## src/rtl/uart_tx_arbiter.sv

```systemverilog
// Round-robin arbiter sharing one UART transmitter among NUM_REQ byte requesters.
// Each accepted byte gets a one-cycle start pulse; a watchdog aborts a transmitter that never finishes.
module uart_tx_arbiter #(
  parameter int unsigned NUM_REQ    = 4,
  parameter int unsigned DATA_W     = 8,
  parameter int unsigned GAP_CYCLES = 0,
  parameter int unsigned TIMEOUT    = 200000
) (
  input  logic                        clk,
  input  logic                        rst_n,
  input  logic [NUM_REQ-1:0]          req_valid,
  input  logic [NUM_REQ*DATA_W-1:0]   req_data,
  output logic [NUM_REQ-1:0]          req_ready,
  output logic                        tx_start,
  output logic [DATA_W-1:0]           tx_data,
  input  logic                        tx_done,
  output logic                        busy,
  output logic [$clog2(NUM_REQ)-1:0]  grant_id,
  output logic [NUM_REQ-1:0]          byte_sent,
  output logic                        timeout_err,
  input  logic                        clear_err
);

  localparam int unsigned IdW  = $clog2(NUM_REQ);
  localparam int unsigned ToW  = ($clog2(TIMEOUT + 1) > 0) ? $clog2(TIMEOUT + 1) : 1;
  localparam int unsigned GapW = ($clog2(GAP_CYCLES + 1) > 0) ? $clog2(GAP_CYCLES + 1) : 1;

  typedef enum logic [1:0] {StIdle, StLaunch, StBusy, StGap} state_e;

  state_e              state_q, state_d;
  logic [IdW-1:0]      ptr_q, ptr_d;
  logic [IdW-1:0]      grant_q, grant_d;
  logic [DATA_W-1:0]   tx_data_q, tx_data_d;
  logic                tx_start_q, tx_start_d;
  logic [NUM_REQ-1:0]  byte_sent_q, byte_sent_d;
  logic                err_q, err_d;
  logic [ToW-1:0]      to_cnt_q, to_cnt_d;
  logic [GapW-1:0]     gap_cnt_q, gap_cnt_d;

  logic                found;
  logic [IdW-1:0]      winner;
  logic [IdW-1:0]      idx;
  logic [DATA_W-1:0]   sel_data;
  logic                err_set;

  // Search starts just past the last winner so every requester gets a turn.
  always_comb begin
    found  = 1'b0;
    winner = '0;
    idx    = '0;
    for (int unsigned k = 1; k <= NUM_REQ; k++) begin
      idx = IdW'((32'(ptr_q) + k) % NUM_REQ);
      if (!found && req_valid[idx]) begin
        found  = 1'b1;
        winner = idx;
      end
    end
    sel_data = '0;
    for (int unsigned i = 0; i < NUM_REQ; i++) begin
      if (IdW'(i) == winner) begin
        sel_data = req_data[i*DATA_W +: DATA_W];
      end
    end
  end

  always_comb begin
    req_ready = '0;
    if (state_q == StIdle && found) begin
      req_ready[winner] = 1'b1;
    end
  end

  always_comb begin
    state_d     = state_q;
    ptr_d       = ptr_q;
    grant_d     = grant_q;
    tx_data_d   = tx_data_q;
    tx_start_d  = 1'b0;
    byte_sent_d = '0;
    to_cnt_d    = to_cnt_q;
    gap_cnt_d   = gap_cnt_q;
    err_set     = 1'b0;

    unique case (state_q)
      StIdle: begin
        if (found) begin
          tx_data_d  = sel_data;
          grant_d    = winner;
          ptr_d      = winner;
          tx_start_d = 1'b1;
          state_d    = StLaunch;
        end
      end
      StLaunch: begin
        to_cnt_d = '0;
        state_d  = StBusy;
      end
      StBusy: begin
        // A done on the final watchdog cycle still counts as a completed byte.
        if (tx_done) begin
          byte_sent_d[grant_q] = 1'b1;
          gap_cnt_d            = '0;
          state_d              = (GAP_CYCLES > 0) ? StGap : StIdle;
        end else if (to_cnt_q == ToW'(TIMEOUT - 1)) begin
          err_set = 1'b1;
          state_d = StIdle;
        end else begin
          to_cnt_d = to_cnt_q + ToW'(1);
        end
      end
      StGap: begin
        if (gap_cnt_q == GapW'(GAP_CYCLES - 1)) begin
          state_d = StIdle;
        end else begin
          gap_cnt_d = gap_cnt_q + GapW'(1);
        end
      end
      default: state_d = StIdle;
    endcase

    if (err_set) begin
      err_d = 1'b1;
    end else if (clear_err) begin
      err_d = 1'b0;
    end else begin
      err_d = err_q;
    end
  end

  always_ff @(posedge clk) begin
    if (!rst_n) begin
      state_q     <= StIdle;
      ptr_q       <= IdW'(NUM_REQ - 1);
      grant_q     <= '0;
      tx_data_q   <= '0;
      tx_start_q  <= 1'b0;
      byte_sent_q <= '0;
      err_q       <= 1'b0;
      to_cnt_q    <= '0;
      gap_cnt_q   <= '0;
    end else begin
      state_q     <= state_d;
      ptr_q       <= ptr_d;
      grant_q     <= grant_d;
      tx_data_q   <= tx_data_d;
      tx_start_q  <= tx_start_d;
      byte_sent_q <= byte_sent_d;
      err_q       <= err_d;
      to_cnt_q    <= to_cnt_d;
      gap_cnt_q   <= gap_cnt_d;
    end
  end

  assign tx_start    = tx_start_q;
  assign tx_data     = tx_data_q;
  assign grant_id    = grant_q;
  assign byte_sent   = byte_sent_q;
  assign timeout_err = err_q;
  assign busy        = (state_q != StIdle);

endmodule

```

## config.mk

```make
export PLATFORM = asap7
export DESIGN_NAME = uart_tx_arbiter
export DESIGN_NICKNAME = d
export VERILOG_FILES = /design/src/rtl/uart_tx_arbiter.sv
export SDC_FILE = /design/constraint.sdc
export NUM_CORES = 1
export LEC_CHECK = 0
export BUFFER_PORTS_ARGS = -buffer_cell BUFx2_ASAP7_75t_R
export CORE_ASPECT_RATIO = 2
export CORE_MARGIN = 1
export CORE_UTILIZATION = 35
export CORNER = TC
export DETAILED_ROUTE_END_ITERATION = 12
export PLACE_DENSITY = 0.62
export SYNTH_ARGS = -nofsm -noshare
export SYNTH_HDL_FRONTEND = slang
export SYNTH_SLANG_ARGS = --single-unit
export TNS_END_PERCENT = 1
```

## constraint.sdc

```tcl
# times in ps, capacitances in fF
create_clock -name clk -period 520 [get_ports clk]
set_input_delay 78 -clock clk [delete_from_list [all_inputs] [get_ports clk]]
set_output_delay 78 -clock clk [all_outputs]
set_load 2 [all_outputs]
```

# ---- After elaboration in Yosys (flattened, before gate mapping)
# Index checks and enable logic that the tools add are counted.
dict set report classes {
  n_mux 42
  n_addsub 6
  reduce_logical 21
  n_eq_ne 13
  n_lt_le_gt_ge 8
}
# operator n
set ops {}
lappend ops {{two-way mux 18 bit} 2}
lappend ops {{case mux 18 bit (2 select lines)} 1}
lappend ops {{two-way mux 8 bit} 4}
lappend ops {{adder 18 x 1 -> 18 bit (second input constant)} 1}
lappend ops {{== test 18 bit (second input constant)} 1}
lappend ops {{less-than comparator 2 x 3 -> 1 bit (second input constant)} 6}
lappend ops {{two-way mux 1 bit} 18}
lappend ops {{two-way mux 2 bit} 8}
lappend ops {{inequality test 2 bit (second input constant)} 5}
lappend ops {{AND reduction 3 bit} 3}
lappend ops {{binary-select mux 1 bit (select 2 bit)} 4}
lappend ops {{case mux 2 bit (4 select lines)} 1}
lappend ops {{nonzero test 2 bit} 4}
lappend ops {{logical AND 1 bit} 6}
lappend ops {{AND reduction 2 bit} 3}
lappend ops {{adder 2 x 1 -> 2 bit (second input constant)} 2}
lappend ops {{adder 2 bit (second input constant)} 2}
lappend ops {{demux 1 bit (select 2 bit)} 2}
lappend ops {{== test 2 bit (first input constant)} 2}
lappend ops {{== test 2 bit (second input constant)} 2}
lappend ops {{greater-or-equal comparator 2 x 1 -> 1 bit (second input constant)} 2}
lappend ops {{logical NOT 2 bit} 2}
lappend ops {{two-way mux 4 bit} 1}
lappend ops {{logical NOT 1 bit} 3}
lappend ops {{other kinds (5)} 5}
dict set report totals {
  word_cells 99
  regBits 39
  out_inout_bits 21
  inputBits 40
}

# ---- Longest topological paths before layout
# Gate-level depths: netlist of run 1.
dict set report depth {
  depth_word 18
  mapped_depth 8
  depth_no_buf 6
}

# ---- Worst setup path after synthesis of run 1
# Ideal clock, no wire load.
dict set report synth_path {
  path_type {input port to output port}
  startpoint {input req_valid[3]}
  endpoint {output req_ready[0]}
  t_required_ps 442.0
  path_buffers 2
  path_slack_ps 193.5
  arrival_ps 248.5
  path_stages 7
  path_cell_list {OR4x1 AND3x1 BUFx2 INVx1 OR2x2 BUFx2 NOR2x1}
}
dict set report synth_via {
  elab_chain_len 17
  word_cells_on_any_way 29
  classes_between {order compare: 2; mux: 19; reduce/logical: 8}
}
# element line
set synth_lines {}
lappend synth_lines {{start: declaration} 11} ;# input logic [NUM_REQ-1:0] req_valid,
lappend synth_lines {{binary-select mux 1 bit (select 2 bit)} 53} ;# if (!found && req_valid[idx]) begin
lappend synth_lines {{two-way mux 1 bit (implied by the code)} 53}
lappend synth_lines {{two-way mux 1 bit} 53}
lappend synth_lines {{logical NOT 1 bit} 53}
lappend synth_lines {{logical AND 1 bit} 53}
lappend synth_lines {{two-way mux 1 bit} 53}
lappend synth_lines {{logical NOT 1 bit} 53}
lappend synth_lines {{logical AND 1 bit} 53}
lappend synth_lines {{two-way mux 1 bit} 53}
lappend synth_lines {{logical NOT 1 bit} 53}
lappend synth_lines {{logical AND 1 bit} 53}
lappend synth_lines {{two-way mux 2 bit} 53}
lappend synth_lines {{less-than comparator 2 x 3 -> 1 bit (implied by the code) / greater-or-equal comparator 2 x 1 -> 1 bit (equally long branches)} 69} ;# req_ready[winner] = 1'b1;
lappend synth_lines {{logical AND 1 bit (implied by the code)} 69}
lappend synth_lines {{two-way mux 1 bit (implied by the code)} 69}
lappend synth_lines {{demux 1 bit (select 2 bit)} 69}
lappend synth_lines {{two-way mux 4 bit (*)} 68} ;# if (state_q == StIdle && found) begin
lappend synth_lines {{end: declaration} 13} ;# output logic [NUM_REQ-1:0] req_ready,
# Mark *: on every way between the ends. The rest lies on a longest branch, timed or not. The select of a mux whose other input is x is not followed.

# ---- Worst setup path after layout of run 1
dict set report layout_path {
  startpoint {register ptr_q[1]}
  endpoint {output req_ready[3]}
}
dict set report layout_via {
  elab_chain_len 18
  word_cells_on_any_way 33
  classes_between {add/sub: 4; order compare: 2; mux: 19; reduce/logical: 8}
}
# element line
set layout_lines {}
lappend layout_lines {{start: declaration} 31} ;# logic [IdW-1:0] ptr_q, ptr_d;
lappend layout_lines {{start signal: assignment} 133} ;# ptr_q <= IdW'(NUM_REQ - 1);
lappend layout_lines {{start signal: assignment} 143} ;# ptr_q <= ptr_d;
lappend layout_lines {{adder 2 x 1 -> 2 bit} 52} ;# idx = IdW'((32'(ptr_q) + k) % NUM_REQ);
lappend layout_lines {{binary-select mux 1 bit (select 2 bit)} 53}
lappend layout_lines {{two-way mux 1 bit (implied by the code)} 53}
lappend layout_lines {{two-way mux 1 bit} 53}
lappend layout_lines {{logical NOT 1 bit} 53}
lappend layout_lines {{logical AND 1 bit} 53}
lappend layout_lines {{two-way mux 1 bit} 53}
lappend layout_lines {{logical NOT 1 bit} 53}
lappend layout_lines {{[2 not listed]} n/a}
lappend layout_lines {{logical NOT 1 bit} 53}
lappend layout_lines {{logical AND 1 bit} 53}
lappend layout_lines {{two-way mux 2 bit} 53}
lappend layout_lines {{less-than comparator 2 x 3 -> 1 bit (implied by the code) / greater-or-equal comparator 2 x 1 -> 1 bit (equally long branches)} 69}
lappend layout_lines {{logical AND 1 bit (implied by the code)} 69}
lappend layout_lines {{two-way mux 1 bit (implied by the code)} 69}
lappend layout_lines {{demux 1 bit (select 2 bit)} 69}
lappend layout_lines {{two-way mux 4 bit (*)} 68}
# Marks and branches as above.

==> key figures, run 1 <==
Outcome
  – Status: completed

Logic synthesis
  – Asr flop ratio synth: 0%
  – Synth cell types: 30
  – Top-area cell type share of the netlist area: 36.5%
  – Ys flop type: DFFHQNx1
  – Synth Area per Inst: 0.121 µm²
  – Syn_nets: 298
  – Synth Register Bits: 39
  – Cell count after synthesis: 258
  – Seq/Total Area, Yosys: 36.5%
  – Yosys warns: 1
  – Biggest area consumer among synthesized cells: DFFHQNx1
  – Most frequent cell after synthesis: DFFHQNx1
  – Area contributors post-synth: DFFHQNx1 36%, AND2x2 9.8%, AO21x1 7.3%
  – Post-synthesis cell area: 31.2 µm²
  – Commonest cells post-synth: 39 x DFFHQNx1, 35 x AND2x2, 32 x INVx1

Worst setup path
  – R2r endpoint: to_cnt_q[17]$_SDFFE_PN0P_
  – WP data required: 442 ps
  – Worst-path fanout max: 21
  – Reg2Reg Depth: 6
  – Critical path capture point type: output port
  – CP Launch Type: flip-flop
  – Critical Path Start: ptr_q[1]$_SDFFE_PN1P_
  – CP Class: reg -> out
  – Reg2Reg Setup Slack: 189 ps
  – Worst reg2reg path startpoint: to_cnt_q[7]$_SDFFE_PN0P_
  – CP arrival: 318 ps
  – Worst Setup EP: req_ready[3]

Timing
  – Unrepaired setup endpoints after global routing: false
  – Slew Limit Fails: 0
  – Rel. slew slack: 57.0%
  – Setup slack after layout: 124 ps
  – Clk_skew: 3.75 ps
  – Count of final setup violators: 0
  – Worst slew pin tran: 138 ps
  – Fin crit period: 396 ps
  – Fin. Hold Viols: 0
  – Max Fclk: 2520 MHz
  – Crit share post-route: 76.2%
  – Setup TNS Final: 0 ps

Detailed routing
  – Starting DRT DRC Count: 67
  – Detail Route Antenna Nets: 0
  – Drt total wl: 639 µm
  – Drt via density: 5.59
  – Drt wl/cell: 1.55 µm
  – Routed vias: 2,309
  – First-pass iteration count of the detailed router: 4
  – Remaining DRCs: 0

Power
  – Power Density: 5590 mW/mm²
  – Final Power: 0.215 mW
  – Max VDD drop: 0.00109 V
  – Static leakage: 31.8 nW

Clock network
  – CTS Buffer Depth: 2
  – Hold Buf Count CTS: 0
  – Postcts setup bufs: 0
  – Worst-Skew Late Latency: 57 ps
  – CTS Buf Count: 5
  – Worst-path clk slew: 25 ps
  – TritonCTS clock tree: built
  – H-tree depth: 2
  – Post-cts sizing count: 0
  – Root buffer cell: BUFx4
  – Sink Count: 39

Final layout
  – Synthesis-to-layout area growth: 23.0%
  – Final #Nets: 354
  – Final cell count without fillers: 413
  – Share of layout cells above drive strength 1: 45.4%
  – ANT cells: 0
  – Post-route core utilization: 43.6%

Die
  – Die ar.: 133 µm²
  – Die outline height: 15.3 µm
  – Site row count: 49
  – DIE WIDTH: 8.67 µm
  – Total core area: 87.9 µm²
  – Initial core utilization: 35.5%
  – IO Pins: 61

Placed design
  – Global placement routability congestion: 0.549
  – Post-Place Worst Slack: 163 ps
  – Detailed Place HPWL: 516 µm
  – Post-placement cell count: 405
  – IO buf count: 60

Global route
  – GRT overflow: 0
  – Maximum number of pins on one net before global-route repair: 22
  – Total GRT Usage: 6.10%
  – First-pass GRT wire length: 1040 µm
  – Vias in the first global route: 2,329

Run
  – Max-Cap Viols: 0

Hold path
  – HP Class: in -> reg
==> critical path, stage by stage, from the launching register on <==
cell and delay [ps]:
DFFHQNx1 70, INVx1 24, AO32x1 37, AOI21x1 68, AND3x1 38, BUFx2 22
==> state kept, by name, indices dropped and copies added (netlist names) <==
signal	flops
tx_start	1
timeout_err	1
tx_data	8
to_cnt_q	18
byte_sent	4
grant_id	2
ptr_q	2
state_q	2
gap_cnt_q	1
==> cell type report <==
class | count | area (µm²)
fill | 452 | 49.5
multi-input combinational | 175 | 17.5
sequential | 39 | 11.4
timing repair buffer | 61 | 4.46
tap | 98 | 2.86
inverter | 32 | 1.40
clock buffer | 6 | 0.583
clock inverter | 2 | 0.146
==> worst min path at each step <==
stage          slack (ps)  depth (start not counted)                        end                       from
2_1_floorplan          54                          1  to_cnt_q[14]$_SDFFE_PN0P_  to_cnt_q[14]$_SDFFE_PN0P_
3_3_place_gp           56                          1  to_cnt_q[14]$_SDFFE_PN0P_  to_cnt_q[14]$_SDFFE_PN0P_
3_5_place_dp           57                          1  to_cnt_q[14]$_SDFFE_PN0P_  to_cnt_q[14]$_SDFFE_PN0P_
4_1_cts                41                          3   timeout_err$_SDFFE_PN0P_                  clear_err
5_1_grt                40                          3   timeout_err$_SDFFE_PN0P_                  clear_err
6_report               41                          3   timeout_err$_SDFFE_PN0P_                  clear_err
==> report_power, final <==
group	internal, mW	total, mW	switching (mW)
Clock	0.0209	0.0520	0.0311
Combinational	0.0312	0.0615	0.0303
Sequential	0.0972	0.101	0.00385
==> routing by layer <==
layer  global-route usage, %  wire length [µm]  vias up
M1                         -                 -      984
M2                      9.11               196     1176
M3                      14.4               353      122
M4                      3.21                61       27
M5                      2.74                27        0
M6                         0                 0        0
M7                         0                 0        -
==> through the flow <==
| stage | hold WS, ps | instance area (µm²) |
|---|---|---|
| floorplan | 53.8 | 31.2 |
| finish | 41.4 | 38.3 |
| global placement | 56.2 | 37.6 |
| global route | 39.8 | 38.3 |
| CTS | 40.9 | 38.3 |
| detailed placement | 56.7 | 37.6 |
==> cell usage in the layout (no fill, tap or decap), types with 5 or more instances in the layout <==
| cell type | n |
|---|---|
| BUFx4 | 5 |
| NAND2x1 | 11 |
| XOR2x2 | 5 |
| INVx1 | 32 |
| OA211x2 | 11 |
| AND2x2 | 35 |
| AO21x1 | 26 |
| NOR2x1 | 5 |
| OR3x1 | 15 |
| DFFHQNx1 | 39 |
| AND3x1 | 18 |
| BUFx2 | 61 |
| OA21x2 | 14 |
==> kinds of logic (layout without fill, tap and decap cells) <==
group | count (synthesis) | in the layout | share of synthesized area (%)
xor+xnor | 6 | 6 | 3.09
flops | 39 | 39 | 36.5
compound gates | 65 | 65 | 22.0
buf+inv | 44 | 101 | 7.30
simple gates | 104 | 104 | 31.1
(Power assumes the default switching activity.)
==> inputs of run 2 (changes only) <==
PLACE_DENSITY = 0.64   (was 0.62)
clock period = 325 ps   (was 520 ps; I/O delays follow)
==> run 2 against run 1 <==
  * The run now ends with negative setup slack unresolved
  * Sequential power rose by 59%
  * Global-route usage rose by 0.15 points
  * Hold slack got worse by 28 ps
  * Sequential share of layout area fell by 1.1 points
  * Core utilization rose by 1.7 points
  * Clock power rose by 49%
  * Die area did not move
  * Via count rose by 1.6%
  * Cell area rose by 3.8%
  * Power rose by 62%
==> key figures, run 2 (same netlist as run 1, synthesis figures left out) <==
Outcome
  – Status: finished with violations
  – Failing checks: negative setup slack

Detailed routing
  – Drt total wl: 651 µm (+1.9%)
  – Starting DRT DRC Count: 16 (-76%)
  – Detail Route Antenna Nets: 0 (unchanged)
  – Drt via density: 5.49 (-1.8%)
  – Drt wl/cell: 1.52 µm (-1.5%)
  – Routed vias: 2,345 (+1.6%)
  – Remaining DRCs: 0 (unchanged)
  – First-pass iteration count of the detailed router: 3 (-1)

Timing
  – Setup slack after layout: -3.73 ps (-127 ps)
  – Crit share post-route: 101%
  – Max Fclk: 3040 MHz
  – Worst slew pin tran: 103 ps (-34.2 ps)
  – Rel. slew slack: 67.7% (+11 points)
  – Clk_skew: 3.90 ps (+0.145 ps)
  – Unrepaired setup endpoints after global routing: true
  – Fin. Hold Viols: 0 (unchanged)
  – Slew Limit Fails: 0 (unchanged)
  – Count of final setup violators: 2 (+2)
  – Setup TNS Final: -6.55 ps (-6.55 ps)
  – Fin crit period: 329 ps

Clock network
  – Worst-path clk slew: 24 ps (about the same)
  – Root buffer cell: BUFx4
  – H-tree depth: 2 (unchanged)
  – Hold Buf Count CTS: 0 (unchanged)
  – CTS Buf Count: 5 (unchanged)
  – Worst-Skew Late Latency: 57 ps (about the same)
  – Sink Count: 39 (unchanged)
  – TritonCTS clock tree: built
  – CTS Buffer Depth: 2 (unchanged)

Final layout
  – Final #Nets: 369 (+4.2%)
  – Fillers: 485 (+7.3%)
  – Multi-input gate area: 17.6 µm² (+0.67%)
  – Commonest non-fill, non-tap cell in the layout: BUFx2
  – Share of layout cells above drive strength 1: 48.6% (+3.2 points)
  – Number of flip-flops in the largest register: 18 (unchanged)
  – ANT cells: 0 (unchanged)
  – Synthesis-to-layout area growth: 27.7%
  – Largest Register: to_cnt_q
  – Sequential Area: 11.4 µm² (unchanged)
  – Commonest cells after routing, fill and taps aside: 58 x BUFx2, 39 x DFFHQNx1, 35 x AND2x2
  – Post-route core utilization: 45.3% (+1.7 points)
  – Final cell count without fillers: 427 (+3.4%)

Hold path
  – Hold path startpoint: clear_err
  – Hold path depth: 3 (unchanged)
  – Worst Hold Endpoint: timeout_err$_SDFFE_PN0P_
  – HP Class: in -> reg

Worst setup path
  – Max incr delay on CP: 71 ps (about the same)
  – Reg2Reg Setup Slack: 16 ps (-173 ps)
  – Cell family with the largest share of critical-path delay: simple AND/OR/NAND/NOR gates
  – CP Class: reg -> out
  – WP data required: 276 ps (-166 ps)
  – Crit path depth: 6 (+1)
  – CP max stage cell: DFFHQNx1
  – CP arrival: 280 ps (-38 ps)
  – Worst path cell trace: AND2x2 > AO21x1 > AO221x2 > OR2x6 > NOR2x1 > BUFx3
  – Reg2Reg Depth: 6 (unchanged)
  – Worst reg2reg path startpoint: to_cnt_q[9]$_SDFFE_PN0P_
  – R2r endpoint: to_cnt_q[17]$_SDFFE_PN0P_
  – Worst-path fanout max: 5 (-76%)
  – Critical path capture point type: output port
  – CP Launch Type: flip-flop
  – Crit path buffers/inverters: 1 (-1)

Power
  – Sw power: 0.102 mW (+56%)
  – Power Density: 8700 mW/mm² (+56%)
  – Sequential Power Share: 46.3% (-0.8 points)
  – Clock Power Share: 22.4% (-1.8 points)
  – Switch share: 29.3% (-1.1 points)
  – Combinational share of power: 31.3% (+2.6 points)
  – Internal cell power: 0.245 mW (+64%)
  – Max VDD drop: 0.00209 V (+92%)
  – Static leakage: 34.7 nW (+9.0%)

Placed design
  – IO buf count: 60 (unchanged)
  – Global placement routability congestion: 0.512 (-6.8%)
  – Detailed Place HPWL: 531 µm (+3.0%)
  – Post-placement cell count: 417 (+3.0%)
  – Post-Place Worst Slack: 13.6 ps (-149 ps)

Global route
  – GRT overflow: 0 (unchanged)
  – Maximum number of pins on one net before global-route repair: 22 (unchanged)
  – First-pass GRT wire length: 1050 µm (+0.97%)
  – Total GRT Usage: 6.25% (+0.15 points)
  – Vias in the first global route: 2,423 (+4.0%)

Die
  – Die outline height: 15.3 µm (unchanged)
  – Total core area: 87.9 µm² (unchanged)
  – Initial core utilization: 35.5% (unchanged)
  – Site row count: 49 (unchanged)
  – IO Pins: 61 (unchanged)
  – DIE WIDTH: 8.67 µm (unchanged)
  – Die ar.: 133 µm² (unchanged)

Run
  – Max-Cap Viols: 0 (unchanged)
[run 2: cell types whose count changed in the layout (fill, tap and decap cells not counted)]
cell	delta
AO21x1	-1
AO21x2	+1
AO221x1	-1
AO221x2	+1
BUFx2	-3
BUFx3	+17
BUFx6f	+1
INVx1	-1
INVx2	+1
INVx3	-1
OR2x2	-1
OR2x6	+1
[run 2: power by group through the flow]
stage | combinational [mW] | clock [mW] | sequential [mW]
4_1_cts | 0.109 | 0.0797 | 0.161
5_1_grt | 0.114 | 0.0842 | 0.161
2_1_floorplan | 0.0772 | 0 | 0.166
6_report | 0.108 | 0.0776 | 0.161
3_3_place_gp | 0.103 | 0 | 0.167
3_5_place_dp | 0.103 | 0 | 0.167
[run 2: layout make-up]
type,count,share of cell area (%)
multi-input cells,175,44.3
flip-flops and latches,39,28.6
repair buffers,76,14.8
well taps,98,7.18
inverters,32,3.55
clock buffers,6,1.46
clock inverters,1,0.183
[run 2: worst reg2reg max path, delay by kind of cell (launching register included)]
family             cells  stage delay (ps)
DFF                    1               61
AOI/OAI and AO/OA      2               58
and+or+nand+nor        4              181
[run 2: repair_timing]
action | 4_1_cts | 5_1_grt
pin swaps | 3 | 2
gates resized for setup | 7 | 1
setup buffers | 2 | 1
setup endpoints to repair | 4 | 4
[run 2: routing by layer]
metal | vias up | global-route usage (%) | wire (µm)
M7 | - | 0 | 0
M2 | 1195 | 8.82 | 190
M1 | 1013 | - | -
M5 | 0 | 2.87 | 35
M4 | 31 | 2.42 | 45
M3 | 106 | 15.9 | 380
M6 | 0 | 0 | 0
[run 2: worst max-delay path by stage]
stage	start	endpoint	slack (ps)
2_1_floorplan	to_cnt_q[8]$_SDFFE_PN0P_	to_cnt_q[17]$_SDFFE_PN0P_	7
3_3_place_gp	to_cnt_q[9]$_SDFFE_PN0P_	to_cnt_q[17]$_SDFFE_PN0P_	18
3_5_place_dp	to_cnt_q[9]$_SDFFE_PN0P_	to_cnt_q[17]$_SDFFE_PN0P_	14
4_1_cts	ptr_q[1]$_SDFFE_PN1P_	req_ready[0]	-6
5_1_grt	ptr_q[1]$_SDFFE_PN1P_	req_ready[0]	-13
6_report	ptr_q[1]$_SDFFE_PN1P_	req_ready[0]	-4
[run 2: metrics by stage]
stage | hold WS [ps] | instance area [µm²] | total power [mW]
6_report | 13.3 | 39.8 | 0.347
5_1_grt | 11.4 | 39.8 | 0.359
4_1_cts | 12.2 | 39.7 | 0.349
3_5_place_dp | 57.7 | 38.7 | 0.270
3_3_place_gp | 57.5 | 38.7 | 0.269
2_1_floorplan | 53.8 | 31.2 | 0.244
